Note: the PDK is modified. The flow below ran on IHP SG13G2 with a modified .lib file, in which the cells' delays, pin capacitances and power were randomly rescaled. The results are therefore not those of the original IHP SG13G2. The other PDK files (.lef, .gds, wire RC) are unchanged.

$ cat src/rtl/param_stack_if.sv
// Handshake bundle for param_stack: request strobes in, stack view out.
// hwm exists only when STACK_HWM_EN is defined.
interface param_stack_if #(
  parameter int WIDTH = 8,
  parameter int DEPTH = 16
);
  localparam int CW = $clog2(DEPTH + 1);

  logic             push_en;
  logic             pop_en;
  logic [WIDTH-1:0] push_data;
  logic             err_clr;
  logic [WIDTH-1:0] top;
  logic [CW-1:0]    count;
  logic             full;
  logic             empty;
  logic             overflow;
  logic             underflow;
`ifdef STACK_HWM_EN
  logic [CW-1:0]    hwm;
`endif

`ifdef STACK_HWM_EN
  modport master (
    output push_en, pop_en, push_data, err_clr,
    input  top, count, full, empty,
    input  overflow, underflow, hwm
  );
  modport slave (
    input  push_en, pop_en, push_data, err_clr,
    output top, count, full, empty,
    output overflow, underflow, hwm
  );
`else
  modport master (
    output push_en, pop_en, push_data, err_clr,
    input  top, count, full, empty,
    input  overflow, underflow
  );
  modport slave (
    input  push_en, pop_en, push_data, err_clr,
    output top, count, full, empty,
    output overflow, underflow
  );
`endif
endinterface

$ cat src/rtl/param_stack.sv
// Parametrised LIFO with replace-top, sticky error flags and zero-latency top.
// Optional high-water mark enabled by defining STACK_HWM_EN.
module param_stack #(
  parameter int WIDTH = 8,
  parameter int DEPTH = 16
) (
  input  logic      clk,
  input  logic      clr_n,
  param_stack_if.slave stk
);
  localparam int CW = $clog2(DEPTH + 1);
  localparam int AW = $clog2(DEPTH);
  localparam logic [CW-1:0] FULL_C = CW'(DEPTH);
  localparam logic [CW-1:0] ONE_C  = CW'(1);

  typedef enum logic [2:0] {
    OP_HOLD,
    OP_PUSH,
    OP_POP,
    OP_REP,
    OP_OVF,
    OP_UDF
  } op_e;

  logic [WIDTH-1:0] mem [DEPTH];
  logic [CW-1:0]    cnt_q;
  logic [CW-1:0]    cnt_d;
  logic             ovf_q;
  logic             ovf_d;
  logic             udf_q;
  logic             udf_d;
  logic             full;
  logic             empty;
  logic             we;
  logic [AW-1:0]    top_idx;
  logic [AW-1:0]    wr_idx;
  op_e              op;

  assign full    = (cnt_q == FULL_C);
  assign empty   = (cnt_q == '0);
  assign top_idx = AW'(cnt_q - ONE_C);

  always_comb begin
    op = OP_HOLD;
    unique case (1'b1)
      stk.push_en & ~stk.pop_en & ~full:  op = OP_PUSH;
      stk.push_en & ~stk.pop_en & full:   op = OP_OVF;
      ~stk.push_en & stk.pop_en & ~empty: op = OP_POP;
      ~stk.push_en & stk.pop_en & empty:  op = OP_UDF;
      stk.push_en & stk.pop_en & ~empty:  op = OP_REP;
      // push+pop on empty degenerates to push
      stk.push_en & stk.pop_en & empty:   op = OP_PUSH;
      default:                            op = OP_HOLD;
    endcase
  end

  always_comb begin
    cnt_d  = cnt_q;
    we     = 1'b0;
    wr_idx = AW'(cnt_q);
    unique case (op)
      OP_PUSH: begin
        cnt_d = cnt_q + ONE_C;
        we    = 1'b1;
      end
      OP_POP:  cnt_d = cnt_q - ONE_C;
      OP_REP: begin
        we     = 1'b1;
        wr_idx = top_idx;
      end
      default: cnt_d = cnt_q;
    endcase
  end

  assign ovf_d = (op == OP_OVF) | (ovf_q & ~stk.err_clr);
  assign udf_d = (op == OP_UDF) | (udf_q & ~stk.err_clr);

  always_ff @(posedge clk or negedge clr_n) begin
    if (!clr_n) begin
      cnt_q <= '0;
      ovf_q <= 1'b0;
      udf_q <= 1'b0;
    end else begin
      cnt_q <= cnt_d;
      ovf_q <= ovf_d;
      udf_q <= udf_d;
    end
  end

  // storage is never cleared; reset only blocks the write
  always_ff @(posedge clk) begin
    if (clr_n && we) begin
      mem[wr_idx] <= stk.push_data;
    end
  end

  assign stk.top       = empty ? '0 : mem[top_idx];
  assign stk.count     = cnt_q;
  assign stk.full      = full;
  assign stk.empty     = empty;
  assign stk.overflow  = ovf_q;
  assign stk.underflow = udf_q;

`ifdef STACK_HWM_EN
  logic [CW-1:0] hwm_q;
  logic [CW-1:0] hwm_d;

  always_comb begin
    hwm_d = hwm_q;
    if (stk.err_clr) begin
      hwm_d = cnt_d;
    end else if (cnt_d > hwm_q) begin
      hwm_d = cnt_d;
    end
  end

  always_ff @(posedge clk or negedge clr_n) begin
    if (!clr_n) begin
      hwm_q <= '0;
    end else begin
      hwm_q <= hwm_d;
    end
  end

  assign stk.hwm = hwm_q;
`endif
endmodule

$ cat src/flat_wrapper.sv
// flat-port wrapper written by rule: the top's interface ports become plain ports
module param_stack_flat 
#(
  parameter int WIDTH = 8,
  parameter int DEPTH = 16
)
  (clk, clr_n, stk_push_en, stk_pop_en, stk_push_data, stk_err_clr, stk_top, stk_count, stk_full, stk_empty, stk_overflow, stk_underflow);
  param_stack_if #(.WIDTH(WIDTH), .DEPTH(DEPTH)) stk_i ();
  input  logic clk;
  input  logic clr_n;
  input wire logic [$bits(stk_i.push_en)-1:0] stk_push_en;
  input wire logic [$bits(stk_i.pop_en)-1:0] stk_pop_en;
  input wire logic [$bits(stk_i.push_data)-1:0] stk_push_data;
  input wire logic [$bits(stk_i.err_clr)-1:0] stk_err_clr;
  output wire logic [$bits(stk_i.top)-1:0] stk_top;
  output wire logic [$bits(stk_i.count)-1:0] stk_count;
  output wire logic [$bits(stk_i.full)-1:0] stk_full;
  output wire logic [$bits(stk_i.empty)-1:0] stk_empty;
  output wire logic [$bits(stk_i.overflow)-1:0] stk_overflow;
  output wire logic [$bits(stk_i.underflow)-1:0] stk_underflow;
  assign stk_i.push_en = stk_push_en;
  assign stk_i.pop_en = stk_pop_en;
  assign stk_i.push_data = stk_push_data;
  assign stk_i.err_clr = stk_err_clr;
  assign stk_top = stk_i.top;
  assign stk_count = stk_i.count;
  assign stk_full = stk_i.full;
  assign stk_empty = stk_i.empty;
  assign stk_overflow = stk_i.overflow;
  assign stk_underflow = stk_i.underflow;
  param_stack #(.WIDTH(WIDTH), .DEPTH(DEPTH)) u_core (.clk(clk), .clr_n(clr_n), .stk(stk_i));
endmodule
$ cat config.mk
export PLATFORM = ihp-sg13g2
export DESIGN_NAME = param_stack_flat
export DESIGN_NICKNAME = d
export VERILOG_FILES = /design/src/rtl/param_stack_if.sv /design/src/rtl/param_stack.sv /design/src/flat_wrapper.sv
export SDC_FILE = /design/constraint.sdc
export NUM_CORES = 1
export LEC_CHECK = 0
export BUFFER_PORTS_ARGS = -buffer_cell sg13g2_buf_4
export CELL_PAD_IN_SITES_DETAIL_PLACEMENT = 2
export CELL_PAD_IN_SITES_GLOBAL_PLACEMENT = 2
export CORE_MARGIN = 20
export CORE_UTILIZATION = 48
export CTS_CLUSTER_DIAMETER = 80
export CTS_CLUSTER_SIZE = 8
export DETAILED_ROUTE_END_ITERATION = 7
export LIB_FILES = /design/modified/sg13g2_stdcell_typ_1p20V_25C.lib
export PLACE_DENSITY = 0.88
export SLEW_MARGIN = 40
export SYNTH_ARGS = -nofsm -noshare
export SYNTH_HDL_FRONTEND = slang
export SYNTH_SLANG_ARGS = --single-unit
$ cat constraint.sdc
create_clock -name clk -period 3.8 [get_ports clk]
set_input_delay 0.38 -clock clk [delete_from_list [all_inputs] [get_ports clk]]
set_output_delay 0.38 -clock clk [all_outputs]
set_load 0.05 [all_outputs]
$ cat ihp-sg13g2_excerpts/config.mk
# From ihp-sg13g2/config.mk (excerpt)
# The design's config.mk overrides what is set with ?=.
export DONT_USE_CELLS += \
sg13g2_lgcp_1 \
sg13g2_sighold \
sg13g2_slgcp_1 \
sg13g2_dfrbp_2
export IO_PLACER_V ?= Metal2
export IO_PLACER_H ?= Metal3
export MIN_ROUTING_LAYER    ?= Metal2
export MAX_ROUTING_LAYER    ?= Metal5
$ cat ihp-sg13g2_excerpts/tech.lef
# From ihp-sg13g2/lef/sg13g2_tech.lef (excerpt)
LAYER Metal1
  TYPE ROUTING ;
  DIRECTION HORIZONTAL ;
  PITCH 0.42 ;
  WIDTH 0.16 ;
END Metal1
LAYER Metal2
  TYPE ROUTING ;
  DIRECTION VERTICAL ;
  PITCH 0.48 ;
  WIDTH 0.20 ;
END Metal2
LAYER Metal3
  TYPE ROUTING ;
  DIRECTION HORIZONTAL ;
  PITCH 0.42 ;
  WIDTH 0.20 ;
END Metal3
LAYER Metal4
  TYPE ROUTING ;
  DIRECTION VERTICAL ;
  PITCH 0.48 ;
  WIDTH 0.20 ;
END Metal4
LAYER Metal5
  TYPE ROUTING ;
  DIRECTION HORIZONTAL ;
  PITCH 0.42 ;
  WIDTH 0.20 ;
END Metal5
# From ihp-sg13g2/lef/sg13g2_stdcell.lef (excerpt)
SITE CoreSite
  CLASS CORE ;
  SIZE 0.48 BY 3.78 ;
END CoreSite
$ cat ihp-sg13g2_excerpts/setRC.tcl
# From ihp-sg13g2/setRC.tcl (excerpt)
# kohm/um and pF/um, for estimates until the routed wires are extracted.
set_layer_rc -layer Metal2 -resistance 2.53519E-03 -capacitance 1.69121E-04
set_layer_rc -layer Metal3 -resistance 1.54329E-03 -capacitance 1.82832E-04
set_layer_rc -layer Metal4 -resistance 6.31424E-04 -capacitance 1.66454E-04
set_layer_rc -layer Metal5 -resistance 6.84051E-04 -capacitance 8.57431E-05
set_wire_rc -signal -resistance 2.07259E-03 -capacitance 1.73072E-04
set_wire_rc -clock -resistance 2.48603E-03 -capacitance 1.44812E-04
$ cat ihp-sg13g2_excerpts/modified/cells.lib
/* Modified .lib (not the original IHP SG13G2 values) */
/* Excerpt of the modified library that the flow read. Cells: for some kinds of gate, the type with
   the most instances after synthesis (run 1). Some cells of the worst setup path after synthesis
   (run 1) are included. Delay tables are given for some arcs of that path, cut to the rows and
   columns near its slews and loads. Of an arc's conditions, only those that set its delay on the
   path are kept. Further tables are examples, with their first few index points only. Other cells,
   attributes and tables are omitted. */
/* /design/modified/sg13g2_stdcell_typ_1p20V_25C.lib (modified) */
library (sg13g2_stdcell_typ_1p20V_25C) {
  delay_model : table_lookup;
  capacitive_load_unit (1,pf);
  leakage_power_unit : "1pW";
  time_unit : "1ns";
  voltage_unit : "1V";
  input_threshold_pct_fall : 50;
  input_threshold_pct_rise : 50;
  nom_voltage : 1.2;
  output_threshold_pct_fall : 50;
  output_threshold_pct_rise : 50;
  slew_lower_threshold_pct_fall : 20;
  slew_lower_threshold_pct_rise : 20;
  slew_upper_threshold_pct_fall : 80;
  slew_upper_threshold_pct_rise : 80;
  power_lut_template (POWER_7x7ds1) {
    variable_1 : input_transition_time;
    variable_2 : total_output_net_capacitance;
  }
  lu_table_template (TIMING_DELAY_7x7ds1) {
    variable_1 : input_net_transition;
    variable_2 : total_output_net_capacitance;
  }
  power_lut_template (passive_POWER_7x1ds1) {
    variable_1 : input_transition_time;
  }
  cell (sg13g2_a21oi_1) {
    area : 9.072;
    cell_leakage_power : 65.2519;
    pin (Y) {
      direction : "output";
      function : "!((A1*A2)+B1)";
      timing () {
        related_pin : "A1";
        timing_sense : negative_unate;
        timing_type : combinational;
        cell_rise (TIMING_DELAY_7x7ds1) {
          index_1 ("0.0966, 0.174");
          index_2 ("0.039, 0.0648");
          values ( \
            "0.307651, 0.459788", \
            "0.336661, 0.489046" \
          );
        }
      }
    }
    pin (A1) {
      direction : "input";
      capacitance : 0.00379754;
      rise_capacitance : 0.00376226;
      fall_capacitance : 0.00383282;
    }
    pin (A2) {
      direction : "input";
      capacitance : 0.00384236;
      rise_capacitance : 0.00390073;
      fall_capacitance : 0.00378398;
    }
    pin (B1) {
      direction : "input";
      capacitance : 0.00362665;
      rise_capacitance : 0.00371549;
      fall_capacitance : 0.00353782;
    }
  }
  cell (sg13g2_and2_1) {
    area : 9.072;
    cell_leakage_power : 132.106;
    pin (X) {
      direction : "output";
      function : "(A*B)";
      timing () {
        related_pin : "B";
        timing_sense : positive_unate;
        timing_type : combinational;
        cell_rise (TIMING_DELAY_7x7ds1) {
          index_1 ("0.0186, 0.0966, 0.174");
          index_2 ("0.001, 0.0234");
          values ( \
            "0.104879, 0.206766", \
            "0.150637, 0.253693", \
            "0.181833, 0.286661" \
          );
        }
      }
    }
    pin (A) {
      direction : "input";
      capacitance : 0.00236458;
      rise_capacitance : 0.00236626;
      fall_capacitance : 0.00236289;
    }
    pin (B) {
      direction : "input";
      capacitance : 0.00235859;
      rise_capacitance : 0.00240823;
      fall_capacitance : 0.00230895;
    }
  }
  cell (sg13g2_buf_1) {
    area : 7.2576;
    cell_leakage_power : 86.0473;
    pin (X) {
      direction : "output";
      function : "A";
      timing () {
        related_pin : "A";
        timing_sense : positive_unate;
        timing_type : combinational;
        cell_rise (TIMING_DELAY_7x7ds1) {
          index_1 ("0.0186, 0.0966, 0.174");
          index_2 ("0.0234, 0.039, 0.0648");
          values ( \
            "0.167207, 0.230392, 0.334688", \
            "0.216381, 0.279669, 0.3838", \
            "0.24763, 0.310797, 0.415105" \
          );
        }
      }
    }
    pin (A) {
      direction : "input";
      capacitance : 0.00271607;
      rise_capacitance : 0.00275128;
      fall_capacitance : 0.00268086;
    }
  }
  cell (sg13g2_dfrbpq_1) {
    area : 48.9888;
    cell_leakage_power : 454.359;
    pin (Q) {
      direction : "output";
      function : "IQ";
      timing () {
        related_pin : "CLK";
        timing_sense : non_unate;
        timing_type : rising_edge;
        cell_rise (TIMING_DELAY_7x7ds1) {
          index_1 ("0.0186, 0.0966");
          index_2 ("0.039, 0.0648, 0.108");
          values ( \
            "0.251628, 0.319905, 0.43347", \
            "0.287977, 0.355914, 0.469554" \
          );
        }
      }
    }
    pin (CLK) {
      direction : "input";
      capacitance : 0.00299125;
      rise_capacitance : 0.0032069;
      fall_capacitance : 0.00273967;
      internal_power () {
        rise_power (passive_POWER_7x1ds1) {
          index_1 ("0.0186, 0.0966, 0.174");
          values ( \
            "0.0102735, 0.00991427, 0.00993882" \
          );
        }
      }
    }
    pin (D) {
      direction : "input";
      capacitance : 0.00153319;
      rise_capacitance : 0.00152229;
      fall_capacitance : 0.0015441;
    }
    pin (RESET_B) {
      direction : "input";
      capacitance : 0.00549359;
      rise_capacitance : 0.00550432;
      fall_capacitance : 0.00548465;
    }
    ff (IQ,IQN) {
      clear : "RESET_B'";
      clocked_on : "CLK";
      next_state : "D";
    }
  }
  cell (sg13g2_inv_1) {
    area : 5.4432;
    cell_leakage_power : 32.1316;
    pin (Y) {
      direction : "output";
      function : "!(A)";
      timing () {
        related_pin : "A";
        timing_sense : negative_unate;
        timing_type : combinational;
        cell_rise (TIMING_DELAY_7x7ds1) {
          index_1 ("0.0186, 0.0966, 0.174");
          index_2 ("0.001, 0.0234");
          values ( \
            "0.0213873, 0.0882928", \
            "0.0414267, 0.132474", \
            "0.0514377, 0.167471" \
          );
        }
      }
    }
    pin (A) {
      direction : "input";
      capacitance : 0.00283878;
      rise_capacitance : 0.00289001;
      fall_capacitance : 0.00278755;
    }
  }
  cell (sg13g2_mux2_1) {
    area : 18.144;
    cell_leakage_power : 157.657;
    pin (X) {
      direction : "output";
      function : "(!S*A0)+(S*A1)";
      timing () {
        related_pin : "A0";
        timing_sense : positive_unate;
        timing_type : combinational;
        cell_rise (TIMING_DELAY_7x7ds1) {
          index_1 ("0.0186, 0.0966");
          index_2 ("0.001, 0.0234");
          values ( \
            "0.080873, 0.153164", \
            "0.117227, 0.189858" \
          );
        }
      }
      internal_power () {
        related_pin : "S";
        rise_power (POWER_7x7ds1) {
          index_1 ("0.0186, 0.0966, 0.174");
          index_2 ("0.001, 0.0234");
          values ( \
            "0.0110737, 0.011538", \
            "0.0109622, 0.011403", \
            "0.0109242, 0.0112786" \
          );
        }
      }
    }
    pin (A0) {
      direction : "input";
      capacitance : 0.00294738;
      rise_capacitance : 0.00299239;
      fall_capacitance : 0.00290236;
    }
    pin (A1) {
      direction : "input";
      capacitance : 0.00305769;
      rise_capacitance : 0.00310251;
      fall_capacitance : 0.00301286;
    }
    pin (S) {
      direction : "input";
      capacitance : 0.00535333;
      rise_capacitance : 0.00540239;
      fall_capacitance : 0.00530427;
    }
  }
  cell (sg13g2_nand2_1) {
    area : 7.2576;
    pin (Y) {
      direction : "output";
      function : "!(A*B)";
      timing () {
        related_pin : "B";
        timing_sense : negative_unate;
        timing_type : combinational;
        cell_fall (TIMING_DELAY_7x7ds1) {
          index_1 ("0.174, 0.3294, 0.6408");
          index_2 ("0.001, 0.0234");
          values ( \
            "0.110957, 0.294539", \
            "0.1385, 0.371379", \
            "0.175088, 0.490943" \
          );
        }
      }
    }
    pin (A) {
      direction : "input";
      capacitance : 0.00274163;
      rise_capacitance : 0.00278126;
      fall_capacitance : 0.00270201;
    }
    pin (B) {
      direction : "input";
      capacitance : 0.00282921;
      rise_capacitance : 0.00294123;
      fall_capacitance : 0.00271719;
    }
  }
  cell (sg13g2_nand2b_1) {
    area : 9.072;
    cell_leakage_power : 105.467;
    pin (Y) {
      direction : "output";
      function : "!(!A_N*B)";
    }
    pin (A_N) {
      direction : "input";
      capacitance : 0.00213007;
      rise_capacitance : 0.00215849;
      fall_capacitance : 0.00210165;
    }
    pin (B) {
      direction : "input";
      capacitance : 0.0028741;
      rise_capacitance : 0.00298652;
      fall_capacitance : 0.00276169;
    }
  }
  cell (sg13g2_nor2_1) {
    area : 7.2576;
    cell_leakage_power : 39.8033;
    pin (Y) {
      direction : "output";
      function : "!(A+B)";
      timing () {
        related_pin : "A";
        timing_sense : negative_unate;
        timing_type : combinational;
        cell_rise (TIMING_DELAY_7x7ds1) {
          index_1 ("0.0186, 0.0966");
          index_2 ("0.001, 0.0234");
          values ( \
            "0.0574686, 0.236896", \
            "0.0898865, 0.279535" \
          );
        }
      }
    }
    pin (A) {
      direction : "input";
      capacitance : 0.00261498;
      rise_capacitance : 0.00259047;
      fall_capacitance : 0.00263949;
    }
    pin (B) {
      direction : "input";
      capacitance : 0.00251039;
      rise_capacitance : 0.00257378;
      fall_capacitance : 0.00244699;
    }
  }
  cell (sg13g2_o21ai_1) {
    area : 9.072;
    cell_leakage_power : 112.71;
    pin (Y) {
      direction : "output";
      function : "!((A1+A2)*B1)";
      timing () {
        related_pin : "B1";
        timing_sense : negative_unate;
        timing_type : combinational;
        when : "(!A1 * A2)";
        cell_rise (TIMING_DELAY_7x7ds1) {
          index_1 ("0.0186, 0.0966");
          index_2 ("0.001, 0.0234, 0.039");
          values ( \
            "0.0251628, 0.0997085, 0.149905", \
            "0.0479923, 0.141366, 0.192654" \
          );
        }
      }
      internal_power () {
        related_pin : "B1";
        rise_power (POWER_7x7ds1) {
          index_1 ("0.0186, 0.0966, 0.174");
          index_2 ("0.001, 0.0234, 0.039");
          values ( \
            "0.00165709, 0.00215961, 0.00215215", \
            "0.00150703, 0.00192866, 0.00196679", \
            "0.00165211, 0.00178712, 0.00192054" \
          );
        }
      }
    }
    pin (A1) {
      direction : "input";
      capacitance : 0.00350641;
      rise_capacitance : 0.00360275;
      fall_capacitance : 0.00341008;
    }
    pin (A2) {
      direction : "input";
      capacitance : 0.00347422;
      rise_capacitance : 0.00366864;
      fall_capacitance : 0.00327981;
    }
    pin (B1) {
      direction : "input";
      capacitance : 0.00333802;
      rise_capacitance : 0.0034316;
      fall_capacitance : 0.00324443;
    }
  }
  cell (sg13g2_or3_1) {
    area : 12.7008;
    cell_leakage_power : 99.9769;
    pin (X) {
      direction : "output";
      function : "(A+B+C)";
      timing () {
        related_pin : "A";
        timing_sense : positive_unate;
        timing_type : combinational;
        cell_rise (TIMING_DELAY_7x7ds1) {
          index_1 ("0.0186, 0.0966");
          index_2 ("0.001, 0.0234, 0.039");
          values ( \
            "0.060683, 0.124265, 0.165353", \
            "0.0991155, 0.163068, 0.204118" \
          );
        }
      }
    }
    pin (A) {
      direction : "input";
      capacitance : 0.00259423;
      rise_capacitance : 0.00260481;
      fall_capacitance : 0.00258366;
    }
    pin (B) {
      direction : "input";
      capacitance : 0.00252763;
      rise_capacitance : 0.00256438;
      fall_capacitance : 0.00249088;
    }
    pin (C) {
      direction : "input";
      capacitance : 0.00240308;
      rise_capacitance : 0.00249939;
      fall_capacitance : 0.00230678;
    }
  }
  cell (sg13g2_tiehi) {
    area : 7.2576;
    cell_leakage_power : 30.775;
    pin (L_HI) {
      direction : "output";
      function : "1";
    }
  }
  cell (sg13g2_xnor2_1) {
    area : 14.5152;
    cell_leakage_power : 107.122;
    pin (Y) {
      direction : "output";
      function : "!(A^B)";
      timing () {
        related_pin : "A";
        timing_sense : non_unate;
        timing_type : combinational;
        cell_rise (TIMING_DELAY_7x7ds1) {
          index_1 ("0.0186, 0.0966");
          index_2 ("0.001, 0.0234");
          values ( \
            "0.0859458, 0.294536", \
            "0.129462, 0.345361" \
          );
        }
      }
    }
    pin (A) {
      direction : "input";
      capacitance : 0.0053407;
      rise_capacitance : 0.00537223;
      fall_capacitance : 0.00530917;
    }
    pin (B) {
      direction : "input";
      capacitance : 0.00483389;
      rise_capacitance : 0.00485413;
      fall_capacitance : 0.00481366;
    }
  }
}
Results with the modified .lib:
**Yosys cells after proc, flatten, opt, wreduce, memory -nomap -nowiden**

Memories as Yosys holds them, arrays and structs flattened.
Index checks and enable logic that the tools add are counted.

- Bits in registers: 7
- Memory bits (writable): 128
- Memories kept: 1

- $add $sub $neg: 2
- Equal/unequal tests: 6
- Multiplexer cells: 7
- Bitwise gates (word level): 18
- Reduce and logical (&&, ||, !) cells: 5

Memories:

| name | words | bits a word | read ports | clocked after memory_dff | write ports | RTL line | RTL |
|---|---|---|---|---|---|---|---|
| u_core.mem | 16 | 8 | 1 | 0 | 1 | param_stack.sv:25 | `logic [WIDTH-1:0] mem [DEPTH];` |

Operators with widths:

| cell | number |
|---|---|
| $pmux W3 S5 | 1 |
| $and A1 B1 Y1 | 11 |
| $pmux W5 S2 | 1 |
| $mux W8 | 1 |
| $eq A3 B2 Y1 const B | 2 |
| $eq A3 B3 Y1 const B | 2 |
| $add A5 B1 Y5 const B | 1 |
| $eq A5 B5 Y1 const B | 1 |
| $logic_not A5 Y1 | 1 |
| $not A1 Y1 | 5 |
| $sub A5 B1 Y5 const B | 1 |
| $mux W4 | 1 |
| $reduce_or A2 Y1 | 2 |
| $eq A3 B1 Y1 const B | 1 |
| $mux W1 | 3 |
| $or A1 B1 Y1 | 2 |
| $reduce_bool A2 Y1 | 1 |
| $logic_and A1 B1 Y1 | 1 |

**Longest topological paths before layout**

Gate-level depths: netlist (run 1).

- Word-level depth: 11
- Mapped depth: 9
- Mapped depth without buffers: 5

**Worst setup path before layout (run 1)**

Ideal clock, no wire load.

- Kind: register -> output
- From: register u_core.cnt_q[0] (netlist: u_core.stk.count[0])
- To: output stk_top[5]
- Arrival: 1.785 ns
- Required time: 3.420 ns
- Slack: 1.635 ns
- Cell stages (with the launch flop): 9
- Path through: dfrbpq_1 > buf_8 > and2_1 > buf_4 > buf_1 > nand2_1 > o21ai_1 > nand3_1 > a21oi_1

- Longest elaborated chain between the ends: 3
- Elaborated cells between the ends (all ways): 4

RTL lines:

| element | RTL line | RTL |
|---|---|---|
| start, declared | param_stack.sv:26 | `logic [CW-1:0] cnt_q;` |
| start signal, assigned | param_stack.sv:84 | `cnt_q <= cnt_d;` |
| $sub A5 B1 Y5 | param_stack.sv:41 | `assign top_idx = AW'(cnt_q - ONE_C);` |
| $mem_v2 Z16 W8 | n/a |  |
| $mux W8 (*) | param_stack.sv:97 | `assign stk.top = empty ? '0 : mem[top_idx];` |
| end, declared | flat_wrapper.sv:15 | `output wire logic [$bits(stk_i.top)-1:0] stk_top;` |

Mark *: on every way between the ends. The rest lies on a longest branch, timed or not.

**Worst setup path in the final report (run 1)**

- From: register u_core.cnt_q[2] (netlist: u_core.stk.count[2])
- To: output stk_top[5]

The elaborated chain is that of the path after synthesis.

**Cells and area after synthesis (run 1), for the excerpt's cell types**

Instances and area:

| library cell | number | total area (µm²) |
|---|---|---|
| dfrbpq_1 | 135 | 6613.5 |
| mux2_1 | 131 | 2376.9 |
| o21ai_1 | 48 | 435.5 |
| a21oi_1 | 36 | 326.6 |
| buf_1 | 31 | 225.0 |
| nand2b_1 | 30 | 272.2 |
| nor2_1 | 30 | 217.7 |
| nand2_1 | 23 | 166.9 |
| and2_1 | 10 | 90.7 |
| inv_1 | 7 | 38.1 |
| or3_1 | 6 | 76.2 |
| xnor2_1 | 5 | 72.6 |
| tiehi | 1 | 7.3 |
| other types (20) | 116 | 1554.7 |
| total | 609 | 12473.8 |

**Slew, load and delay along the worst setup path after synthesis (run 1)**

Ideal clock, no wire load.

- Kind: register -> output
- Clock arrival at the launching flip-flop: 0.0000 ns

Arcs:

| library cell | arc | transitions | input transition (ns) | fanout | output load (pF) | arc delay (ns) | arrival at the output (ns) |
|---|---|---|---|---|---|---|---|
| dfrbpq_1 | CLK->Q | rise->rise | 0.0000 | 2 | 0.0604 | 0.2998 | 0.2998 |
| buf_8 | A->X | rise->rise | 0.2390 | 10 | 0.0336 | 0.2128 | 0.5126 |
| and2_1 | B->X | rise->rise | 0.0578 | 1 | 0.0046 | 0.1445 | 0.6571 |
| buf_4 | A->X | rise->rise | 0.0501 | 9 | 0.0282 | 0.1595 | 0.8166 |
| buf_1 | A->X | rise->rise | 0.0667 | 10 | 0.0381 | 0.2572 | 1.0738 |
| nand2_1 | B->Y | rise->fall | 0.2365 | 1 | 0.0032 | 0.1424 | 1.2162 |
| o21ai_1 | B1->Y | fall->rise | 0.0863 | 1 | 0.0030 | 0.0529 | 1.2690 |
| nand3_1 | C->Y | rise->fall | 0.0753 | 1 | 0.0038 | 0.1402 | 1.4093 |
| a21oi_1 | A1->Y | fall->rise | 0.1051 | 1 | 0.0500 | 0.3757 | 1.7850 |

- Arrival: 1.7850 ns
- Required time: 3.4200 ns
- Slack: 1.6350 ns

Results with the modified .lib:
==> results.toml, run 1 <==
[outcome]
status = "finished with violations"
violations = "fanout limit"

[sta]
period_minus_slack_ns = 3.37
worstMarginPinSlew_ns = 1.13
slew_headroom_pct = 54.8
finalHoldViolCount = 0
finalSetupTns_ns = 0
period_share_pct = 88.6
drv_fanout = 1
setup_viol = 0
max_freq_mhz = 297
drv_slew = 0
rsz0062_at_grt = "no"
skew_ns = 0.0112

[clocking]
clk_pin_slew_ns = 0.04
clock_sinks = 135
cts_max_path_buffers = 3
cts_post_setup_buffers_inserted = 0
cts_tree = "built"
cts_resized = 0
htree_levels = 5
cts_made_buffers = 49
cts-root-buf = "buf_8"
clock_latency_ns = 0.63

[synthesis]
synth.largest_area_cell = "dfrbpq_1"
syn-instance-count = 609
synth_top_area_share_pct = 53.0
synth_area_mm2 = 0.0125
ys_seq_elements = 135
ys_types = 33
ys_seq_area_share_pct = 53.0
postSynthAreaPerCell_um2 = 20.5
synth-main-ff-cell = "dfrbpq_1"
yosysWarnings = 1
netlist_top_cells_count = "135 x dfrbpq_1, 131 x mux2_1, 48 x o21ai_1, 36 x a21oi_1, 31 x buf_1"
synth_area_leaders = "dfrbpq_1 53%, mux2_1 19%, o21ai_1 3.5%"
synth_most_common_cell = "dfrbpq_1"

[place]
place.gp.congestion = 0.478
place_area_mm2 = 0.0136
portBuffers = 29
hpwl_um = 20300

[critical_path]
arrival_ns = 2.99
rrSetupSlack_ns = 0.90
critPathLaunch = "u_core.stk.count[2]"
reg2reg_from = "u_core.stk.count[2]"
cp_top_family = "buffers and inverters"
path_buf_inv = 4
path_class = "flip-flop to primary output"
rr_worst_depth = 7
cp_num_cells = 8
start_kind = "flip-flop"
worstPathRequired_ns = 3.42
path_common_cell = "buf_1"
end_kind = "primary output"
cp_max_fo = 7
rr_endpoint = "u_core.mem[12][3]"
crit_end = "stk_top[5]"
worst_path_largest_cell_delay_ns = 0.42
critPathSlowestCell = "xnor2_1"
cp_cell_sequence = "buf_1, buf_1, nor2_2, xnor2_1, buf_1, nand3_1, a21oi_1, buf_4"

[floorplan]
dieArea_mm2 = 0.0405
start_util_pct = 50.1
fp.coreArea_mm2 = 0.0249
tap_cells = 0
fp.dieW_um = 201
row_count = 41
die-height_um = 201
io_pins = 30

[job]
maxCapViolations = 0

[route]
vias_per_cell = 6.66
wl_per_cell_um = 39.3
route.metal3.wl_um = 13000
route.metal4.wl_um = 1330
drtIter0Drc = 371
vias = 5498
wl_metal2_um = 18100
drc_errors = 0
postRouteAntennaNets = 0
firstDrtPassIters = 4
drt-total-wl_um = 32400

[global_route]
overflow = 0
first_global_vias = 5841
grt.total_usage_pct = 11.0
grt_max_degree = 17
antenna_found_initial = 0
grt_pass1_wl_um = 48500

[final_layout]
fin_area_mm2 = 0.0153
n_antenna_cell = 0
synthToLayoutAreaGrowth_pct = 22.8
fillers = 1333
final_nets = 833
multi_input_area_mm2 = 0.00517
regArea_mm2 = 0.00661
drive_above_1_share_pct = 12.6

[power]
p_total_mw = 6.89
power.leakage_nw = 425
peakVddDrop_mv = 7.75
cellPowerDensity_mw_per_mm2 = 449

[hold_path]
hold_path_class = "input pin to flip-flop"
[flip-flops by register name, summed over array words and instances (netlist names)]
signal	cells
u_core.mem	128
u_core.stk.overflow	1
u_core.stk.underflow	1
u_core.stk.count	5
[power by group]
| group | internal, mW | switching [mW] |
|---|---|---|
| clock | 1.16 | 0.609 |
| combinational | 0.940 | 1.31 |
| sequential | 2.58 | 0.289 |
[metal layers]
layer | vias up | share of wire, % | GRT usage (%)
Metal5 | - | 0.080 | 0
Metal4 | 2 | 4.1 | 0.321
Metal3 | 190 | 40 | 15.5
Metal2 | 2747 | 56 | 29.8
Metal1 | 2559 | - | -
[how the worst min path moves through the flow]
| stage | from | end | depth (start not counted) |
|---|---|---|---|
| CTS | stk_push_data[4] | u_core.mem[8][4] | 2 |
| finish | stk_pop_en | u_core.stk.count[0] | 3 |
| floorplan | u_core.mem[15][0] | u_core.mem[15][0] | 1 |
| global route | stk_pop_en | u_core.stk.count[0] | 3 |
| detailed placement | u_core.mem[8][3] | u_core.mem[8][3] | 1 |
| global placement | u_core.mem[4][3] | u_core.mem[4][3] | 1 |
[logic make-up (layout without fill, tap and decap cells)]
group                  count (synthesis)  count (layout)  share of synthesized area, %
AO/OA/AOI/OAI                        110             110                          8.94
XOR/XNOR                               5               5                         0.582
buffers and inverters                 71             160                          5.50
flip-flops                           135             135                          53.0
multiplexers                         136             136                          20.6
other                                  1             128                        0.0582
AND/OR/NAND/NOR                      151             151                          11.3
[stage by stage]
stage | hold WS (ns) | utilization, % | std cells | worst slack, ns
2_1_floorplan | 0.291 | - | 736 | 1.64
3_3_place_gp | 0.301 | 54.5 | 759 | 1.18
3_5_place_dp | 0.303 | 54.5 | 759 | 1.06
4_1_cts | 0.0134 | 61.4 | 824 | 0.401
5_1_grt | 0.107 | 61.5 | 825 | 0.190
6_report | 0.136 | 61.5 | 825 | 0.433
[cells in the final DEF (no fill, tap or decap), types with 16 or more instances in the layout]
cell type,n
buf_8,33
nand2b_1,30
buf_4,29
a221oi_1,17
tiehi,128
buf_1,57
a21oi_1,36
dfrbpq_1,135
mux2_1,131
buf_16,16
nand2_1,23
nor2_1,30
o21ai_1,48
[worst register-to-register path, stage by stage, from the launching register on]
cell and delay, ns:
dfrbpq_1 0.25, buf_1 0.21, buf_1 0.33, inv_1 0.31, a21oi_2 0.22, a21oi_1 0.19, nor2_1 0.92, mux2_1 0.35
[cell type report]
class                           instances  share of cell area [%]
Sequential cell                       135                    43.2
Multi-Input combinational cell        402                    33.7
Clock buffer                           56                    10.2
Tie cell                              128                    6.06
Timing Repair Buffer                   97                    6.57
Inverter                                7                   0.249
[repair_timing]
item,in CTS,in global routing
setup endpoints to repair,0,0
hold buffers,9,1
endpoints found under the hold margin,16,1
Power figures use the tool's default switching activity.
==> run 2, diff against run 1 <==
Settings changed: CORE_UTILIZATION 48 to 44, PLACE_DENSITY 0.88 to 0.81.
Clock period 3.8 ns to 3.65 ns, I/O delays scaled along.
Results with the modified .lib:
==> run 2 against run 1 <==
  * The flow still finishes with violations (fanout limit)
  * Count of clock-buffer cells in the layout unchanged
  * Via count decreased by 6.1%
  * Non-clock buffer count increased by 5
  * Core utilization decreased by 5.2 points
  * Power increased by 2.0%
  * Cell area increased by 0.26%
  * Clock power increased by 3%
  * Die area increased by 7.3%
  * Routed wire length decreased by 12%
  * Register-to-register slack improved by 0.06 ns
  * Flip-flop and latch count unchanged
  * Highest routed layer unchanged
  * Sequential share of layout area decreased by 0.11 points
==> results.toml, run 2 (synthesis results as in run 1) <==
[outcome]
status = "finished with violations"
violations = "fanout limit"

[final_layout]
n_antenna_cell = 0
synthToLayoutAreaGrowth_pct = 23.2
largest_reg_flops = 128
layout.cells.non_filler = 830
drive_above_1_share_pct = 12.8
top_register = "u_core.mem"
layout_commonest_cell = "dfrbpq_1"
final_cell_mix = "135 x dfrbpq_1, 131 x mux2_1, 128 x tiehi"
final_nets = 838

[sta]
max_freq_mhz = 296
drv_fanout = 1
finalHoldViolCount = 0
worstMarginPinSlew_ns = 0.908
period_share_pct = 92.6
rsz0062_at_grt = "no"
period_minus_slack_ns = 3.38
worst_hold_slack_ns = 0.0897
setup_viol = 0
drv_slew = 0
slew_headroom_pct = 63.8
skew_ns = 0.00632
finalSetupTns_ns = 0

[floorplan]
fp.coreArea_mm2 = 0.0273
start_util_pct = 45.7
io_pins = 30
row_count = 43
die-height_um = 208
fp.dieW_um = 208
tap_cells = 0
dieArea_mm2 = 0.0434

[place]
hpwl_um = 20000
portBuffers = 29
place.gp.congestion = 0.463
dp_cells = 761

[critical_path]
path_class = "flip-flop to primary output"
cp_max_fo = 8
arrival_ns = 3.01
worstPathRequired_ns = 3.28
end_kind = "primary output"
rr_worst_depth = 7
start_kind = "flip-flop"

[global_route]
overflow = 0
grt_pass1_wl_um = 43000
antenna_found_initial = 0
first_global_vias = 5604
grt.total_usage_pct = 8.95
grt_max_degree = 17

[route]
drt-total-wl_um = 28500
vias = 5165
wl_per_cell_um = 34.4
postRouteAntennaNets = 0
vias_per_cell = 6.22
firstDrtPassIters = 5
drc_errors = 0
drtIter0Drc = 262

[job]
maxCapViolations = 0

[clocking]
clk_pin_slew_ns = 0.04
clock_sinks = 135
cts_max_path_buffers = 3
htree_levels = 5
cts_made_buffers = 49
cts_resized = 0
clock_latency_ns = 0.62
cts-root-buf = "buf_8"
cts_tree = "built"

[power]
intPower_mw = 4.87
combPwrFrac_pct = 31.9
p_sw_mw = 2.15
p_clk_share_pct = 25.9
power.leakage_nw = 499
p_seq_share_pct = 42.2
swShare_pct = 30.6
cellPowerDensity_mw_per_mm2 = 457
peakVddDrop_mv = 4.00

[hold_path]
hold_path_class = "input pin to flip-flop"
whs_path_depth = 4
run 2: critical path, cell delays in order, from the launching register on:
cell and delay, ns:
dfrbpq_1 0.25, buf_1 0.32, buf_1 0.32, buf_1 0.32, buf_1 0.30, nand2b_1 0.18
a221oi_1 0.22, o21ai_1 0.09, nand3_1 0.09, a21oi_1 0.11, buf_4 0.20
run 2: area by class of cell:
class	instances	area, um2
clock buffer	56	1570
sequential	135	6610
tie	128	929
multi-input combinational	402	5170
fill	1526	11900
timing repair buffer	102	1050
inverter	7	38.1
run 2: power groups by stage:
stage / logic, mW / registers [mW] / clock network (mW)
detailed placement: 2.18 / 2.98 / 0
global placement: 2.13 / 2.95 / 0
finish: 2.24 / 2.96 / 1.82
CTS: 2.23 / 2.96 / 1.83
global route: 2.41 / 3.01 / 1.92
floorplan: 1.59 / 2.91 / 0
run 2: what timing repair did:
item	CTS	global route
hold endpoints to repair	19	0
setup endpoints to repair	0	1
hold buffers	10	0
setup buffers	0	3
run 2: worst paths after layout:
path,startpoint,end,slack (ns)
hold / removal,stk_push_en,u_core.stk.underflow,0.09
hold reg to reg,u_core.mem[14][2],u_core.mem[14][2],0.31
setup / recovery,u_core.stk.count[0],stk_top[4],0.27
max in group asynchronous,clr_n,u_core.stk.count[3],2.69
setup reg to reg,u_core.stk.count[0],u_core.mem[12][6],0.96
min in group asynchronous,clr_n,u_core.stk.count[1],0.54
run 2: through the flow:
stage | total power [mW] | setup slack, ns | utilization (%) | area (um2)
3_5_place_dp | 5.16 | 0.905 | 49.8 | 13600
3_3_place_gp | 5.08 | 0.968 | 49.8 | 13600
4_1_cts | 7.02 | 0.227 | 56.2 | 15300
5_1_grt | 7.34 | 0.000574 | 56.3 | 15400
6_report | 7.02 | 0.271 | 56.3 | 15400
2_1_floorplan | 4.50 | 1.50 | - | 13400
run 2: layer usage:
metal	routed length [um]	global-route usage [%]	vias to the layer above
Metal5	16	0	-
Metal4	767	0	2
Metal3	12100	13.7	94
Metal2	15600	23.2	2509
Metal1	-	-	2560
==> run 3, diff against run 2 <==
Settings changed: ABC_AREA set to 1, CORE_UTILIZATION 44 to 42.
Results with the modified .lib:
==> run 3 against run 2 <==
  * The run still ends with fanout limit unresolved
  * Largest power group unchanged
  * Count of clock-buffer cells in the layout did not move
  * Global-route usage increased by 1.2 points
  * Cell area fell by 0.78%
  * Sequential power increased by 4%
  * Highest routed layer is now Metal4
  * Register-to-register slack worse by 0.38 ns
  * Critical endpoint is now stk_top[3]
  * Die area increased by 7.2%
==> results.toml, run 3 <==
[outcome]
status = "finished with violations"
violations = "fanout limit"

[synthesis]
synth_top_area_share_pct = 51.0
ys_types = 27
postSynthAreaPerCell_um2 = 17.2
yosysWarnings = 1
netlist_top_cells_count = "274 x a21oi_1, 135 x dfrbpq_1, 43 x o21ai_1, 41 x buf_8, 35 x a22oi_1"
synth_area_mm2 = 0.0130
synth_area_leaders = "dfrbpq_1 51%, a21oi_1 19%, buf_8 7.5%"
ys_seq_elements = 135
syn-instance-count = 753
ys_seq_area_share_pct = 51.0
synth-main-ff-cell = "dfrbpq_1"
synth_most_common_cell = "a21oi_1"
synth.largest_area_cell = "dfrbpq_1"

[critical_path]
cp_num_cells = 10
cp_max_fo = 8
path_buf_inv = 6
critPathLaunch = "u_core.stk.count[0]"
start_kind = "flip-flop"
end_kind = "primary output"
cp_cell_sequence = "buf_1, inv_1, buf_2, buf_2, buf_2, a221oi_1, o21ai_1, nand3_1, a21oi_1, buf_4"
rr_worst_depth = 12
path_common_cell = "buf_2"
arrival_ns = 3.00
worstPathRequired_ns = 3.28
worst_path_largest_cell_delay_ns = 0.29
reg2reg_from = "u_core.stk.count[2]"
path_class = "flip-flop to primary output"
critPathSlowestCell = "buf_2"
cp_top_family = "buffers and inverters"
rrSetupSlack_ns = 0.58

[power]
swShare_pct = 36.2
intPower_mw = 4.60
cellPowerDensity_mw_per_mm2 = 473
peakVddDrop_mv = 4.74
p_total_mw = 7.21
power.leakage_nw = 568
p_seq_share_pct = 42.8
combPwrFrac_pct = 31.9
p_clk_share_pct = 25.3
p_sw_mw = 2.61

[sta]
period_minus_slack_ns = 3.37
skew_ns = 0.00599
period_share_pct = 92.2
slew_headroom_pct = 76.9
max_freq_mhz = 297
rsz0062_at_grt = "no"
drv_slew = 0
setup_slack_ns = 0.284
finalHoldViolCount = 0
worstMarginPinSlew_ns = 0.579
finalSetupTns_ns = 0
setup_viol = 0
drv_fanout = 1

[place]
place_area_mm2 = 0.0136
dp_cells = 912
place.gp.congestion = 0.506
portBuffers = 29
place_ws_ns = 0.606
hpwl_um = 25200

[final_layout]
layout.cells.non_filler = 974
largest_reg_flops = 128
fin_area_mm2 = 0.0152
n_antenna_cell = 0
final_cell_mix = "274 x a21oi_1, 135 x dfrbpq_1, 128 x tiehi"
final_nets = 982
synthToLayoutAreaGrowth_pct = 17.6
layout_commonest_cell = "a21oi_1"
drive_above_1_share_pct = 13.9
top_register = "u_core.mem"

[route]
wl_per_cell_um = 35.6
drt-total-wl_um = 34600
firstDrtPassIters = 5
vias = 6358
drtIter0Drc = 281
postRouteAntennaNets = 0
vias_per_cell = 6.53
drc_errors = 0

[global_route]
antenna_found_initial = 0
first_global_vias = 6918
grt.total_usage_pct = 10.1
grt_pass1_wl_um = 52400
overflow = 0
grt_max_degree = 17

[floorplan]
fp.dieW_um = 216
row_count = 45
io_pins = 30
start_util_pct = 43.5
fp.coreArea_mm2 = 0.0298
dieArea_mm2 = 0.0465
die-height_um = 216
tap_cells = 0

[hold_path]
min_from = "stk_push_data[3]"
hold_path_class = "input pin to flip-flop"
whs_path_depth = 3

[clocking]
cts_made_buffers = 49
clock_latency_ns = 0.62
cts_tree = "built"
cts_max_path_buffers = 3
cts-root-buf = "buf_8"
clock_sinks = 135
clk_pin_slew_ns = 0.04
htree_levels = 5

[job]
maxCapViolations = 0
==> run 3: final timing paths <==
kind / end
min in group asynchronous: u_core.stk.count[2]
max in group asynchronous: u_core.stk.count[1]
min reg2reg: u_core.mem[7][5]
min: u_core.mem[9][3]
max: stk_top[3]
max reg2reg: u_core.mem[14][6]
==> run 3: logic make-up after synthesis <==
| family | count (synthesis) | share of synthesized area (%) |
|---|---|---|
| compound gates | 376 | 27.7 |
| xor+xnor | 2 | 0.224 |
| buf+inv | 121 | 12.2 |
| flops | 135 | 51.0 |
| other cells | 1 | 0.0560 |
| simple gates | 118 | 8.78 |
==> run 3: metrics by stage <==
step	utilization, %	hold slack, ns
after detailed placement	45.6	0.269
after CTS	51.1	0.0200
after global placement	45.6	0.267
final	51.1	0.0486
after global routing	51.1	0.0102
after floorplan	-	0.257
==> run 3: power by group through the flow <==
| stage | Clock (mW) | Sequential, mW | Combinational (mW) |
|---|---|---|---|
| floorplan | 0 | 3.02 | 1.59 |
| global placement | 0 | 3.06 | 2.16 |
| detailed placement | 0 | 3.09 | 2.25 |
| CTS | 1.84 | 3.08 | 2.29 |
| global route | 1.92 | 3.13 | 2.51 |
| finish | 1.83 | 3.08 | 2.30 |
==> run 3: timing repair <==
action	CTS	global route
gates resized for setup	1	4
endpoints found under the hold margin	9	0
hold buffers	4	0
setup buffers	0	2
endpoints found under the setup margin	3	7
pin swaps	0	1
==> run 3: cell type report <==
| class | count | area (um2) |
|---|---|---|
| Timing Repair Buffer | 117 | 1100 |
| Tie cell | 128 | 929 |
| Sequential cell | 135 | 6610 |
| Inverter | 42 | 261 |
| Fill cell | 1867 | 14600 |
| Clock buffer | 56 | 1570 |
| Multi-Input combinational cell | 496 | 4770 |
==> run 3: worst reg2reg max path: stages (launching register included) <==
cell,delay (ns)
dfrbpq_1,0.24
inv_1,0.20
nand3_1,0.47
o21ai_1,0.29
buf_1,0.32
inv_2,0.07
nor2_1,0.13
o21ai_1,0.24
inv_4,0.11
buf_1,0.25
buf_1,0.35
a21oi_1,0.15
a21oi_1,0.11
==> run 3: per-layer routing <==
layer,track usage [%],wire [um]
Metal2,25.7,18600
Metal3,15.4,14800
Metal5,0,0
Metal4,0.450,1200
